[src/rtl/sine_rom_sched.sv]
// Round-robin scheduler that time-shares one quarter-wave sine ROM among NUM_CH phase accumulators.
// Optional build macro SINE_SCHED_PRIO_EN: channel 0, when enabled, wins every grant.
module sine_rom_sched #(
  parameter int unsigned NUM_CH  = 4,
  parameter int unsigned PHASE_W = 5,
  parameter int unsigned STEP_W  = 3,
  localparam int unsigned CH_W   = $clog2(NUM_CH)
) (
  input  logic                     clock,
  input  logic                     reset_n,
  input  logic [NUM_CH-1:0]        ch_en,
  input  logic [NUM_CH*STEP_W-1:0] step,
  output logic [2:0]               rom_addr,
  input  logic [3:0]               rom_data,
  output logic [3:0]               sample,
  output logic [CH_W-1:0]          sample_ch,
  output logic                     sample_valid,
  input  logic                     sample_ready
);

  typedef enum logic [1:0] {IDLE, LOOKUP, PRESENT} state_t;

  state_t             state;
  logic [PHASE_W-1:0] phase [NUM_CH];
  logic [CH_W-1:0]    rr_ptr;
  logic [CH_W-1:0]    grant;

  logic               accept_c;
  logic [CH_W-1:0]    next_ptr_c;
  logic [CH_W-1:0]    base_c;
  logic [CH_W-1:0]    pick_c;
  logic               found_c;
  int unsigned        idx_c;
  logic [PHASE_W-1:0] nphase_c [NUM_CH];

  // Mirror the quarter-wave address on the second and fourth quadrants
  function automatic logic [2:0] fold(input logic [PHASE_W-1:0] p);
    return p[2:0] ^ {3{p[3]}};
  endfunction

  assign accept_c   = (state == PRESENT) && sample_ready;
  assign next_ptr_c = (grant == CH_W'(NUM_CH - 1)) ? '0 : grant + CH_W'(1);
  assign base_c     = accept_c ? next_ptr_c : rr_ptr;

  // Cyclic search for the first enabled channel starting at the pointer in effect this cycle
  always_comb begin
    found_c = 1'b0;
    pick_c  = '0;
    idx_c   = 0;
    for (int unsigned k = 0; k < NUM_CH; k++) begin
      idx_c = 32'(base_c) + k;
      if (idx_c >= NUM_CH) idx_c = idx_c - NUM_CH;
      if (!found_c && ch_en[idx_c[CH_W-1:0]]) begin
        found_c = 1'b1;
        pick_c  = idx_c[CH_W-1:0];
      end
    end
`ifdef SINE_SCHED_PRIO_EN
    if (ch_en[0]) begin
      found_c = 1'b1;
      pick_c  = '0;
    end
`else
`endif
  end

  // Phase seen after this edge; the new grant's address must use it when a channel re-grants itself
  always_comb begin
    for (int unsigned i = 0; i < NUM_CH; i++) begin
      nphase_c[i] = phase[i];
      if (accept_c && grant == CH_W'(i))
        nphase_c[i] = phase[i] + PHASE_W'(step[i*STEP_W +: STEP_W]);
      if (!ch_en[i])
        nphase_c[i] = '0;
    end
  end

  always_ff @(posedge clock) begin
    if (!reset_n) begin
      state        <= IDLE;
      for (int unsigned i = 0; i < NUM_CH; i++) phase[i] <= '0;
      rr_ptr       <= '0;
      grant        <= '0;
      rom_addr     <= '0;
      sample       <= '0;
      sample_ch    <= '0;
      sample_valid <= 1'b0;
    end else begin
      for (int unsigned i = 0; i < NUM_CH; i++) phase[i] <= nphase_c[i];
      case (state)
        IDLE: begin
          if (found_c) begin
            grant    <= pick_c;
            rom_addr <= fold(nphase_c[pick_c]);
            state    <= LOOKUP;
          end
        end
        LOOKUP: begin
          sample       <= rom_data ^ {4{phase[grant][PHASE_W-1]}};
          sample_ch    <= grant;
          sample_valid <= 1'b1;
          state        <= PRESENT;
        end
        PRESENT: begin
          if (sample_ready) begin
            rr_ptr       <= next_ptr_c;
            sample_valid <= 1'b0;
            if (found_c) begin
              grant    <= pick_c;
              rom_addr <= fold(nphase_c[pick_c]);
              state    <= LOOKUP;
            end else begin
              state <= IDLE;
            end
          end
        end
        default: state <= IDLE;
      endcase
    end
  end

endmodule
[config.mk]
export PLATFORM = ihp-sg13g2
export DESIGN_NAME = sine_rom_sched
export DESIGN_NICKNAME = d
export VERILOG_FILES = /design/src/rtl/sine_rom_sched.sv
export SDC_FILE = /design/constraint.sdc
export NUM_CORES = 1
export LEC_CHECK = 0
export ABC_AREA = 1
export BUFFER_PORTS_ARGS = -buffer_cell sg13g2_buf_2
export CAP_MARGIN = 30
export CORE_ASPECT_RATIO = 0.7
export CORE_MARGIN = 25
export CORE_UTILIZATION = 49
export CTS_BUF_LIST = sg13g2_buf_8
export CTS_CLUSTER_SIZE = 7
export DETAILED_ROUTE_END_ITERATION = 6
export PLACE_DENSITY = 0.78
export SLEW_MARGIN = 10
export SYNTH_ARGS = -nofsm -noshare
export SYNTH_HDL_FRONTEND = slang
export SYNTH_SLANG_ARGS = --single-unit
[constraint.sdc]
create_clock -name clock -period 4.5 [get_ports clock]
set_input_delay 0.45 -clock clock [delete_from_list [all_inputs] [get_ports clock]]
set_output_delay 0.45 -clock clock [all_outputs]
set_load 0.01 [all_outputs]
# [After elaboration in Yosys (flattened, before gate mapping)]
# Memory sizes are Yosys's and may differ from the RTL's. A register that Yosys moved wholly into a read port is not among the register bits.
# Index checks and enable logic that the tools add are counted.
[word_totals] out_inout_bits=10 word_cells=115 mem_bits_rw=20 in_bits=23 register_bits=16 mem_count=1
[op_classes] reduce_logical=19 add_sub_neg=12 n_bitwise=7 mux=53 order_cmp=9 n_eq_ne=7
[memory_table] name="phase" words=4 word_bits=5 read_ports=5 rd_clocked_by_memory_dff=1 wr=4 line_no="24" rtl="logic [PHASE_W-1:0] phase [NUM_CH];"
[op_table] cell="two-way mux 5 bit" count=12
[op_table] cell="two-way mux 2 bit" count=16
[op_table] cell="adder 5 x 3 -> 5 bit" count=4
[op_table] cell=">= comparator 3 bit (second input constant)" count=4
[op_table] cell="less-than comparator 2 x 3 -> 1 bit (second input constant)" count=4
[op_table] cell="two-way mux 1 bit" count=12
[op_table] cell="binary-select mux 5 bit (select 2 bit)" count=1
[op_table] cell="binary-select mux 1 bit (select 2 bit)" count=4
[op_table] cell="logical AND 1 bit" count=8
[op_table] cell="two-way mux 4 bit" count=2
[op_table] cell="AND reduction 2 bit" count=4
[op_table] cell="subtractor 2 x 1 -> 2 bit (second input constant)" count=4
[op_table] cell="adder 2 x 2 -> 3 bit (second input constant)" count=2
[op_table] cell="== test 2 bit (second input constant)" count=3
[op_table] cell="two-way mux 3 bit" count=2
[op_table] cell="one-hot mux 2 bit (3 select lines)" count=1
[op_table] cell="one-hot mux 3 bit (2 select lines)" count=1
[op_table] cell="== test 2 x 1 -> 1 bit (second input constant)" count=2
[op_table] cell="logical NOT 2 bit" count=2
[op_table] cell="inequality test 2 bit (second input constant)" count=2
[op_table] cell="OR 1 bit" count=4
[op_table] cell="one-hot mux 2 bit (2 select lines)" count=1
[op_table] cell="nonzero test 2 bit" count=2
[op_table] cell="bitwise XOR 4 bit" count=1
[op_table] cell="other kinds (7)" count=9

# [Logic depth before layout (Yosys ltp)]
# Gate-level depths: netlist (run 1).
[depth] ltp_word=25 depth_mapped=20 ltp_nobuf=20

# [Worst setup path before layout (run 1)]
# OpenSTA, ideal clock, no wires.
[synth_timing] path_kind="input-to-reg" start="input sample_ready" end="register rom_addr[1]" setup_slack_ps=2707 path_buffers=1 t_required_ps=4382 arrival_ps=1675 cell_stages=17 setup_time_ps=118 cell_sequence="nand3_1 -> nand2_2 -> nand2_2 -> nand2_1 -> nand3_1 -> nand2_2 -> nand2_2 -> nand3_1 -> buf_8 -> nand2_2 -> nand2_1 -> nand3_1 -> nand2_1 -> inv_1 -> nand2_1 -> nor2b_1 -> nor2b_2"
[synth_between] elab_chain_cells=24 word_cells_on_any_way=61 cone_classes="7 x add/sub; 4 x order compare; 1 x eq/ne; 35 x mux; 2 x bitwise; 12 x reduce/logical"
[synth_lines] element="start: declaration" line_no="18" rtl="input logic sample_ready"
[synth_lines] element="branches (longest 24 deep; another with adder 2 x 1 -> 3 bit)"
[synth_lines] element="end signal: assignment" line_no="94" rtl="rom_addr <= fold(nphase_c[pick_c]);"
[synth_lines] element="end signal: assignment" line_no="110" rtl="rom_addr <= fold(nphase_c[pick_c]);"
[synth_lines] element="end: declaration" line_no="13" rtl="output logic [2:0] rom_addr,"
# Several ways; the timed one is not identified. The select of a mux whose other input is x is not followed.
# A chain may end at the register's enable or synchronous reset.

# [Final worst setup path (run 1)]
[layout_timing] start="input sample_ready" end="register rom_addr[0]"
# Same word-level chain as after synthesis.

==> results by group, run 1 <==
Placed design
  • Cell count after placement: 418
  • Gpl congestion: between 0.4 and 0.5
  • Pre-CTS WS: ~2.2 ns
  • # port buffers: 32
  • DP HPWL: between 7000 and 8000 microns

Global route
  • GRT Util Overall: between 5 and 6%
  • GR Overflow Total: 0
  • Number of global-route vias before repair: 2405
  • First-pass GRT wire length: 14100 microns
  • Largest net degree at the start of global routing: 9
  • Initial antenna violation count: 0

Pwr
  • Power Density: 175 mW/mm^2
  • VDD IR-drop max: 0.00354 V
  • Tot Pwr: 929 uW
  • Lkg Pwr: 227 nW

Synth
  • Cells after Synth: roughly 350
  • Post-synth top cells: 75 x nand2_1, 39 x nor2_1, 38 x dfrbpq_1
  • Synth warn: 1
  • Mapped cell area: between 0.004 and 0.005 sq mm
  • Seq cells post-synth: 38
  • Seq/Total Area, Yosys: 40.9%
  • Netlist cell types: 28
  • Top cells by area, synth: dfrbpq_1 41%, nand2_1 12%, nand3_1 6.8%, nor2_1 6.2%, xor2_1 4.8%
  • Synth area leader: dfrbpq_1
  • Synth top area share: 40.9%
  • Ys flop type: dfrbpq_1
  • Top-count cell post-synth: nand2_1
  • Avg Cell Area, Syn: 13.1 sq um

Route
  • DRT Metal2 WL: 4530 microns
  • Metal3 WL: 3800 microns
  • DR vias/cell: 5.26
  • Total Wirelength: 8490 microns
  • First-pass iteration count of the detailed router: 4
  • WL/cell: 19.8 microns
  • Post-DRT Antenna Nets: 0
  • DR vias: 2255
  • Residual DRC count: 0
  • WL Metal4: 160 microns
  • Drt first-iter violations: 88

Floorplanning
  • Die area: 0.0216 sq mm
  • I/O pin count: 33
  • Initial Util: about 53%
  • Standard-cell row count: 20
  • Overall die width: 165 microns
  • Tapcell Cnt: 0
  • Core area: 0.00867 sq mm
  • Die Y: 131 microns

Clock tree
  • Hold_buf cts: 0
  • CTS H-tree depth: 3
  • Worst skew pair latency: 0.17 ns
  • CTS buffer count: 9
  • Clock root buffer: buf_8
  • # Post-CTS Setup Buffers: 0
  • Clock tree sinks: 38
  • Worst-path clk slew: 0.03 ns
  • Post_cts resized: 0
  • CTS Buffer Depth: 2
  • TritonCTS clock tree: done

Timing
  • Slew headroom: just under 90%
  • Min Tclk post-route: between 2 and 2.5 ns
  • Fmax achieved: 447 MHz
  • Clock Skew: 0.00234 ns
  • RSZ-0062 raised after global routing: false
  • Slew Limit Fails: 0
  • Setup violations, final: 0
  • Final WS setup: 2.26 ns
  • Worst-Margin Slew: 0.334 ns
  • Count of final hold-check violations: 0
  • Final TNS setup: 0 ns
  • Final clock period utilization by the worst path: between 40 and 50%
  • Max-fanout violation count: 0

Worst setup path
  • Setup crit end kind: flip-flop
  • Crit path max fanout: 8
  • Worst path required time: about 4.6 ns
  • WS Path Type: in2reg
  • Crit path DAT: 2.29 ns
  • CP Launch Type: input port

Layout
  • Share of layout cells above drive strength 1: 13.8%
  • Core Util, Final: 61.3%
  • # nets final: 452
  • Non-filler instance count after layout: 429
  • Fillers: 504
  • Area Growth Syn to Fin: 16.8%
  • FF/Latch Area: 0.00186 sq mm
  • Multi-input gate area: 0.00243 sq mm
  • Antenna cell count: 0

Outcome
  • Result of the run: finished, final reports clean

Run
  • Max Cap Viol: 0

Hold path
  • Hold/Removal Path Class: reg2reg
layout by cell type, fill, tap and decap left out, drive strengths merged:
| cell | count |
|---|---|
| buf | 47 |
| or2 | 2 |
| and2 | 1 |
| nor2 | 42 |
| xor2 | 15 |
| a21oi | 24 |
| tiehi | 38 |
| o21ai | 18 |
| nand2b | 15 |
| and3 | 2 |
| nand3 | 34 |
| nor2b | 7 |
| inv | 37 |
| a21o | 6 |
| nand2 | 85 |
| a22oi | 1 |
| nand4 | 1 |
| nor3 | 7 |
| xnor2 | 7 |
| dfrbpq | 38 |
| nand3b | 2 |
routing by layer:
| metal | share of wire (%) | global-route usage, % | up-vias |
|---|---|---|---|
| Metal1 | - | - | 1266 |
| Metal2 | 53 | 13.6 | 957 |
| Metal3 | 45 | 9.31 | 32 |
| Metal4 | 1.9 | 0 | 0 |
| Metal5 | 0 | 0 | - |
kinds of logic (layout without fill, tap and decap cells):
kind of cell | after synthesis | after routing | synth area share (%)
AND/OR/NAND/NOR | 198 | 198 | 36.0
AO/OA/AOI/OAI | 49 | 49 | 10.3
buffers and inverters | 41 | 84 | 5.69
flip-flops | 38 | 38 | 40.9
XOR/XNOR | 22 | 22 | 7.01
other | 1 | 38 | 0.159
flip-flops by register name, indices dropped and copies added, names as in the netlist, named ones only:
signal / cells
state: 2
rom_addr: 3
sample_ch: 2
rr_ptr: 2
sample_valid: 1
phase: 20
grant: 2
sample: 4
per-stage QoR:
stage	area (sq um)	hold WS [ns]
after floorplan	4820	0.306
final	5320	0.312
after CTS	5320	0.313
after detailed placement	5100	0.305
after global placement	5100	0.313
after global routing	5320	0.342
worst paths after layout:
kind	from	end	slack (ns)	depth (start not counted)
setup / recovery	sample_ready	rom_addr[0]$_SDFFE_PN0P_	2.26	18
hold / removal	sample_valid$_SDFFE_PN0P_	sample_valid$_SDFFE_PN0P_	0.31	2
hold reg to reg	sample_valid$_SDFFE_PN0P_	sample_valid$_SDFFE_PN0P_	0.31	2
setup reg to reg	state[0]$_SDFFE_PN0P_	rom_addr[0]$_SDFFE_PN0P_	2.37	18
worst max-delay path, stage by stage:
cell      delay, ns
buf_2          0.07
inv_1          0.06
nor2_1         0.12
nand2_1        0.16
nand2_2        0.12
nand2_1        0.09
and3_1         0.11
nor2_2         0.09
nand3_1        0.25
nand2_2        0.09
buf_1          0.18
nand2b_1       0.12
nand3_1        0.07
nand2_2        0.07
nand2_1        0.05
nand2_1        0.05
nor2b_1        0.10
nor2b_2        0.04
area by class of cell:
| cell class | instances | share of cell area, % |
|---|---|---|
| inverters | 35 | 3.72 |
| tie cells | 38 | 5.18 |
| flip-flops and latches | 38 | 35.0 |
| repair buffers | 38 | 6.28 |
| multi-input cells | 269 | 45.6 |
| clock buffers | 9 | 3.99 |
| clock inverters | 2 | 0.205 |
power by group:
group / internal, mW / total, mW / switching, mW
Clock: 0.148 / 0.235 / 0.0875
Combinational: 0.0736 / 0.184 / 0.110
Sequential: 0.497 / 0.510 / 0.0131
Note: power is estimated with default switching activity, not from simulation.
==> run 2: changes to the inputs <==
clock period = 2.3 ns   (was 4.5 ns; I/O delays follow)
==> run 2 against run 1 <==
Against the previous run:
- hold slack got worse by 0.062 ns
- core utilization rose by 0.33 points
- sequential cell count did not move
- routed wire length rose by 0.28%
- final cell count rose by 0.70%
- register-to-register slack got worse by 2.1 ns
- first-iteration DRC count rose by 75%
- count of clock-buffer cells in the layout did not move
- sequential share of layout area fell by 0.19 points
- die area did not move
- largest cell class unchanged
==> results by group, run 2 (synthesis results as in run 1) <==
Clock tree
  • TritonCTS clock tree: done (unchanged)
  • CTS Buffer Depth: 2 (unchanged)
  • CTS buffer count: 9 (unchanged)
  • Clock root buffer: buf_8 (unchanged)
  • Hold_buf cts: 0 (unchanged)
  • Worst skew pair latency: 0.17 ns (about the same)
  • Worst-path clk slew: 0.03 ns (about the same)
  • CTS H-tree depth: 3 (unchanged)
  • Clock tree sinks: 38 (unchanged)

Worst setup path
  • Reg2reg setup slack: 0.29 ns (was 2.37 ns)
  • Setup crit end kind: flip-flop (unchanged)
  • Worst path required time: 2.35 ns (was 4.55 ns)
  • WS Path Type: reg2reg (was in2reg)
  • Crit path DAT: 2.06 ns (was 2.29 ns)
  • FF-to-FF Start: state[0]$_SDFFE_PN0P_ (unchanged)
  • CP Launch Type: flip-flop (was input port)
  • CP Launch Point: state[0]$_SDFFE_PN0P_ (was sample_ready)
  • Crit path max fanout: 8 (unchanged)

Pwr
  • Lkg Pwr: 226 nW (was 227 nW)
  • Power Density: 340 mW/mm^2 (was 175 mW/mm^2)
  • Tot Pwr: 1.82 mW (was 929 uW)
  • VDD IR-drop max: 0.00696 V (was 0.00354 V)

Global route
  • First-pass GRT wire length: 13800 microns (was 14100 microns)
  • Initial antenna violation count: 0 (unchanged)
  • Largest net degree at the start of global routing: 9 (unchanged)
  • GRT Util Overall: 5.49% (was 5.63%)
  • GR Overflow Total: 0 (unchanged)
  • Number of global-route vias before repair: 2404 (was 2405)

Layout
  • Top reg by flops: phase (unchanged)
  • Max FFs per register: 20 (unchanged)
  • Antenna cell count: 0 (unchanged)
  • Area Growth Syn to Fin: 17.4% (was 16.8%)
  • Non-filler instance count after layout: 432 (was 429)
  • # nets final: 455 (was 452)
  • Fillers: 500 (was 504)
  • Share of layout cells above drive strength 1: 13.9% (was 13.8%)
  • Most frequent cells in the layout: 75 x nand2_1, 39 x nor2_1, 38 x dfrbpq_1, 38 x tiehi, 35 x inv_1 (unchanged)
  • Design area: 0.00535 sq mm (was 0.00532 sq mm)
  • Largest regs: phase x20, sample x4, rom_addr x3 (unchanged)
  • Commonest non-fill, non-tap cell in the layout: nand2_1 (unchanged)
  • Core Util, Final: 61.7% (was 61.3%)

Floorplanning
  • Standard-cell row count: 20 (unchanged)
  • Die area: 0.0216 sq mm (unchanged)
  • I/O pin count: 33 (unchanged)
  • Core area: 0.00867 sq mm (unchanged)
  • Overall die width: 165 microns (unchanged)
  • Initial Util: 52.5% (unchanged)
  • Die Y: 131 microns (unchanged)
  • Tapcell Cnt: 0 (unchanged)

Route
  • DR vias/cell: 5.33 (was 5.26)
  • Drt first-iter violations: 154 (was 88)
  • First-pass iteration count of the detailed router: 4 (unchanged)
  • Total Wirelength: 8520 microns (was 8490 microns)
  • WL/cell: 19.7 microns (was 19.8 microns)
  • Post-DRT Antenna Nets: 0 (unchanged)
  • DR vias: 2302 (was 2255)
  • Residual DRC count: 0 (unchanged)

Timing
  • Setup violations, final: 0 (unchanged)
  • Worst hold slack: 0.250 ns (was 0.312 ns)
  • Max-fanout violation count: 0 (unchanged)
  • RSZ-0062 raised after global routing: false (unchanged)
  • Worst-Margin Slew: 0.341 ns (was 0.334 ns)
  • Count of final hold-check violations: 0 (unchanged)
  • Min Tclk post-route: 2.01 ns
  • Final WS setup: 0.288 ns (was 2.26 ns)
  • Fmax achieved: between 400 and 500 MHz
  • Final TNS setup: 0 ns (unchanged)
  • Slew headroom: 86.4% (was 86.7%)
  • Slew Limit Fails: 0 (unchanged)
  • Clock Skew: 0.00233 ns (was 0.00234 ns)
  • Final clock period utilization by the worst path: 87.5%

Run
  • Max Cap Viol: 0 (unchanged)

Placed design
  • Cell count after placement: 418 (unchanged)
  • Gpl congestion: 0.468 (unchanged)
  • Pre-CTS WS: 0.214 ns (was 2.18 ns)
  • # port buffers: 32 (unchanged)
  • Dpl cell area: 0.00510 sq mm (unchanged)
  • DP HPWL: 7070 microns (was 7050 microns)

Hold path
  • Hold Crit Start: ch_en[1] (was sample_valid$_SDFFE_PN0P_)
  • Hold/Removal Path Class: in2reg (was reg2reg)

Outcome
  • Result of the run: finished, final reports clean (unchanged)
run 2: report_power, final:
part / total (mW) / switching [mW] / internal [mW]
combinational: 0.367 / 0.217 / 0.150
sequential: 0.997 / 0.0254 / 0.972
clock: 0.456 / 0.167 / 0.289
run 2: worst paths after layout:
check	to	depth (start not counted)
worst min register to register	sample_valid$_SDFFE_PN0P_	2
worst max-delay path	rom_addr[0]$_SDFFE_PN0P_	21
worst max register to register	rom_addr[0]$_SDFFE_PN0P_	21
worst min-delay path	phase[1][1]$_SDFF_PN0_	3
run 2: worst max-delay path, cell delays in order, from the launching register on:
cell,delay [ns]
dfrbpq_1,0.22
inv_4,0.04
nand2_1,0.05
nor2_1,0.11
nand2_1,0.15
nand2_2,0.11
nand2_1,0.09
nand2_2,0.06
nor2_2,0.04
nor2_1,0.09
nand2_2,0.07
nand2_1,0.06
nand2_2,0.11
nand2_2,0.05
buf_1,0.16
nand2b_1,0.10
nand3_1,0.06
nand2_2,0.07
nand2_1,0.04
nand2_1,0.05
nor2b_1,0.10
nor2b_2,0.04
run 2: final cells by class:
class / count / area [sq um] / area share (%)
clock buffers: 9 / 212 / 3.97
clock inverters: 2 / 10.9 / 0.204
inverters: 35 / 198 / 3.70
repair buffers: 41 / 363 / 6.78
tie cells: 38 / 276 / 5.16
flip-flops and latches: 38 / 1860 / 34.8
multi-input cells: 269 / 2430 / 45.4
run 2: timing repair:
item	in CTS	in global routing
gates resized for setup	0	0
setup endpoints to repair	0	1
setup buffers	0	3
run 2: metal layers:
| layer | vias up | global-route usage, % | wire (microns) |
|---|---|---|---|
| Metal2 | 985 | 13.1 | 4490 |
| Metal4 | 0 | 0 | 166 |
| Metal3 | 40 | 9.25 | 3860 |
| Metal5 | - | 0 | 0 |
| Metal1 | 1277 | - | - |
==> run 3: changes to the inputs <==
ABC_AREA = default   (was 1)
CTS_CLUSTER_DIAMETER = 100   (was default)
==> run 3 against run 2 <==
Against the previous run:
- clock power increased by 2%
- worst setup slack improved by 0.088 ns
- critical path depth shrank 11
- core utilization down 1.9 points
- highest routed layer unchanged
- maximum frequency increased by 4.6%
- via count is 16% lower
- count of clock-buffer cells in the layout unchanged
- critical path type unchanged
- area after synthesis is 6.8% lower
- first-iteration DRC count decreased by 39%
- sequential cell count is the same
- sequential power fell by 6.2%
==> results by group, run 3 <==
Synth
  • Cells after Synth: 271 (was 349)
  • Avg Cell Area, Syn: 15.7 sq um (was 13.1 sq um)
  • Seq/Total Area, Yosys: 43.8% (was 40.9%)
  • Top-count cell post-synth: dfrbpq_1 (was nand2_1)
  • Ys flop type: dfrbpq_1 (unchanged)
  • Synth area leader: dfrbpq_1 (unchanged)
  • Seq cells post-synth: 38 (unchanged)
  • Post-synth top cells: 38 x dfrbpq_1, 31 x nor2_1, 27 x nand2_1 (was 75 x nand2_1, 39 x nor2_1, 38 x dfrbpq_1)
  • Netlist cell types: 33 (was 28)
  • Synth top area share: 43.8% (was 40.9%)
  • Top cells by area, synth: dfrbpq_1 44%, xnor2_1 7.9%, nor2_1 5.3%, o21ai_1 5.1%, nand2_1 4.6% (was dfrbpq_1 41%, nand2_1 12%, nand3_1 6.8%, nor2_1 6.2%, xor2_1 4.8%)
  • Mapped cell area: 0.00425 sq mm (was 0.00456 sq mm)
  • Synth warn: 1 (unchanged)

Route
  • Post-DRT Antenna Nets: 0 (unchanged)
  • DRT Metal2 WL: 3570 microns (was 4490 microns)
  • DR vias/cell: 5.49 (was 5.33)
  • Total Wirelength: 7650 microns (was 8520 microns)
  • Residual DRC count: 0 (unchanged)
  • WL Metal4: 196 microns (was 166 microns)
  • WL/cell: 21.7 microns (was 19.7 microns)
  • Metal3 WL: 3890 microns (was 3860 microns)
  • First-pass iteration count of the detailed router: 4 (unchanged)
  • DR vias: 1932 (was 2302)
  • Drt first-iter violations: 94 (was 154)

Layout
  • Share of layout cells above drive strength 1: 13.6% (was 13.9%)
  • Largest regs: phase x20, sample x4, rom_addr x3 (unchanged)
  • # nets final: 375 (was 455)
  • Antenna cell count: 0 (unchanged)
  • Max FFs per register: 20 (unchanged)
  • Area Growth Syn to Fin: 17.5% (was 17.4%)
  • Core Util, Final: 59.8% (was 61.7%)
  • Design area: 0.00499 sq mm (was 0.00535 sq mm)
  • Top reg by flops: phase (unchanged)
  • Most frequent cells in the layout: 38 x dfrbpq_1, 38 x tiehi, 33 x buf_2 (was 75 x nand2_1, 39 x nor2_1, 38 x dfrbpq_1, 38 x tiehi, 35 x inv_1)

Floorplanning
  • Standard-cell row count: 20 (unchanged)
  • Tapcell Cnt: 0 (unchanged)
  • Die Y: 128 microns (was 131 microns)
  • Initial Util: 50.9% (was 52.5%)
  • Overall die width: 161 microns (was 165 microns)
  • I/O pin count: 33 (unchanged)
  • Die area: 0.0206 sq mm (was 0.0216 sq mm)
  • Core area: 0.00835 sq mm (was 0.00867 sq mm)

Timing
  • Count of final hold-check violations: 0 (unchanged)
  • Final TNS setup: 0 ns (unchanged)
  • Min Tclk post-route: 1.92 ns (was 2.01 ns)
  • RSZ-0062 raised after global routing: false (unchanged)
  • Slew headroom: 89.3% (was 86.4%)
  • Setup violations, final: 0 (unchanged)
  • Slew Limit Fails: 0 (unchanged)
  • Worst-Margin Slew: 0.269 ns (was 0.341 ns)
  • Fmax achieved: 520 MHz (was 497 MHz)
  • Clock Skew: 0.00218 ns (was 0.00233 ns)
  • Final clock period utilization by the worst path: 83.6% (was 87.5%)
  • Max-fanout violation count: 0 (unchanged)
  • Worst hold slack: 0.255 ns (was 0.250 ns)

Global route
  • GR Overflow Total: 0 (unchanged)
  • Number of global-route vias before repair: 2009 (was 2404)
  • Initial antenna violation count: 0 (unchanged)
  • GRT Util Overall: 5.37% (was 5.49%)
  • Largest net degree at the start of global routing: 9 (unchanged)
  • Grt peak-use layer: Metal2 (unchanged)
  • Metal4 Use GR: 0% (unchanged)
  • Grt Metal3 use: 9.81% (was 9.25%)
  • GRT Metal2 Usage: 11.9% (was 13.1%)
  • First-pass GRT wire length: 12200 microns (was 13800 microns)

Placed design
  • DP HPWL: 6250 microns (was 7070 microns)
  • Gpl congestion: 0.519 (was 0.468)
  • Dpl cell area: 0.00476 sq mm (was 0.00510 sq mm)
  • # port buffers: 32 (unchanged)

Clock tree
  • CTS Buffer Depth: 2 (unchanged)
  • # Post-CTS Setup Buffers: 0 (unchanged)
  • Worst skew pair latency: 0.17 ns (about the same)
  • Post_cts resized: 0 (unchanged)
  • TritonCTS clock tree: done (unchanged)
  • Clock root buffer: buf_8 (unchanged)
  • CTS buffer count: 9 (unchanged)
  • Clock tree sinks: 38 (unchanged)
  • CTS H-tree depth: 3 (unchanged)
  • Worst-path clk slew: 0.03 ns (about the same)
  • Hold_buf cts: 0 (unchanged)

Hold path
  • Hold Path Stages: 2 (was 3)
  • Hold/Removal Path Class: in2reg (unchanged)
  • Hold Crit Start: reset_n (was ch_en[1])

Worst setup path
  • Slowest stage delay, CP: 0.23 ns (was 0.22 ns)
  • Slowest-stage cell, CP: dfrbpq_1 (unchanged)
  • CP Launch Point: state[0]$_SDFFE_PN0P_ (unchanged)
  • Crit path DAT: 1.95 ns (was 2.06 ns)
  • R2r worst-path depth: 10 (was 21)
  • Worst path cell trace: nand3b_1 -> buf_1 -> nand3_1 -> nand3b_1 -> nand3b_1 -> buf_2 -> or2_1 -> o21ai_1 -> xnor2_1 -> a221oi_1 (was inv_4 -> nand2_1 -> nor2_1 -> nand2_1 -> nand2_2 -> nand2_1 -> nand2_2 -> nor2_2 -> nor2_1 -> nand2_2 -> nand2_1 -> nand2_2 -> nand2_2 -> buf_1 -> nand2b_1 -> nand3_1 -> nand2_2 -> nand2_1 -> nand2_1 -> nor2b_1 -> nor2b_2)
  • WS Path Type: reg2reg (unchanged)
  • Setup crit end kind: flip-flop (unchanged)
  • Most frequent CP cell: nand3b_1
  • Worst path required time: 2.33 ns (was 2.35 ns)
  • Crit path max fanout: 8 (unchanged)
  • FF-to-FF Start: state[0]$_SDFFE_PN0P_ (unchanged)
  • CP Launch Type: flip-flop (unchanged)

Pwr
  • VDD IR-drop max: 0.00262 V (was 0.00696 V)
  • Power Density: 306 mW/mm^2 (was 340 mW/mm^2)
  • Switch Pwr: 260 uW (was 409 uW)
  • Lkg Pwr: 230 nW (was 226 nW)
  • Clock power share: 30.5% (was 25.1%)
  • Internal: 1.27 mW (was 1.41 mW)
  • Net Sw Frac: 17.0% (was 22.5%)
  • Combinational share of power: 8.2% (was 20.2%)
  • Sequential share of power: 61.3% (was 54.8%)

Run
  • Max Cap Viol: 0 (unchanged)

Outcome
  • Result of the run: finished, final reports clean (unchanged)
[run 3: cell count changes after synthesis, moves of 10 or more]
cell,delta
a21oi_1,-14
and2_1,+15
inv_1,-22
nand2_1,-48
nand2_2,-10
nand3_1,-32
xnor2_1,+16
[run 3: area by class of cell]
class                   instances  area [sq um]
tie cells                      38           276
flip-flops and latches         38          1860
inverters                      11          59.9
repair buffers                 41           357
multi-input cells             213          2210
clock buffers                   9           212
fillers                       461          3360
clock inverters                 2          10.9
[run 3: cell families after synthesis]
kind of cell | after synthesis | share of synthesized area [%]
mux | 6 | 3.16
compound gates | 47 | 11.2
other cells | 1 | 0.171
flops | 38 | 43.8
buf+inv | 19 | 3.93
simple gates | 124 | 25.3
xor+xnor | 36 | 12.3
[run 3: critical path: cells and delay by family (launching register included)]
kind                      cells  cell delay, ns
buffers and inverters         2            0.37
AOI/OAI and AO/OA             2            0.36
and+or+nand+nor               5            0.69
DFF                           1            0.23
xor gates and xnor gates      1            0.13
[run 3: path summary, 6_finish.rpt]
| path | endpoint | slack [ns] |
|---|---|---|
| max | rom_addr[2]$_SDFFE_PN0P_ | 0.38 |
| min | grant[0]$_SDFFE_PN0P_ | 0.26 |
| max reg2reg | rom_addr[2]$_SDFFE_PN0P_ | 0.38 |
| min reg2reg | phase[1][4]$_SDFF_PN0_ | 0.32 |
[run 3: power by group through the flow]
stage / clock network, mW / registers [mW] / logic, mW
6_report: 0.465 / 0.935 / 0.126
5_1_grt: 0.501 / 0.938 / 0.140
4_1_cts: 0.475 / 0.935 / 0.125
3_5_place_dp: 0 / 0.943 / 0.123
3_3_place_gp: 0 / 0.943 / 0.122
2_1_floorplan: 0 / 0.942 / 0.0810
[run 3: per-layer routing]
layer | vias up | part of all wire [%]
Metal4 | 0 | 2.6
Metal5 | - | 0
Metal2 | 835 | 47
Metal1 | 1067 | -
Metal3 | 30 | 51
[run 3: through the flow]
| stage | std cells | power [mW] | setup WS (ns) |
|---|---|---|---|
| detailed placement | 341 | 1.07 | 0.412 |
| floorplan | 308 | 1.02 | 0.898 |
| finish | 352 | 1.53 | 0.376 |
| global route | 352 | 1.58 | 0.168 |
| global placement | 341 | 1.06 | 0.502 |
| CTS | 352 | 1.54 | 0.403 |
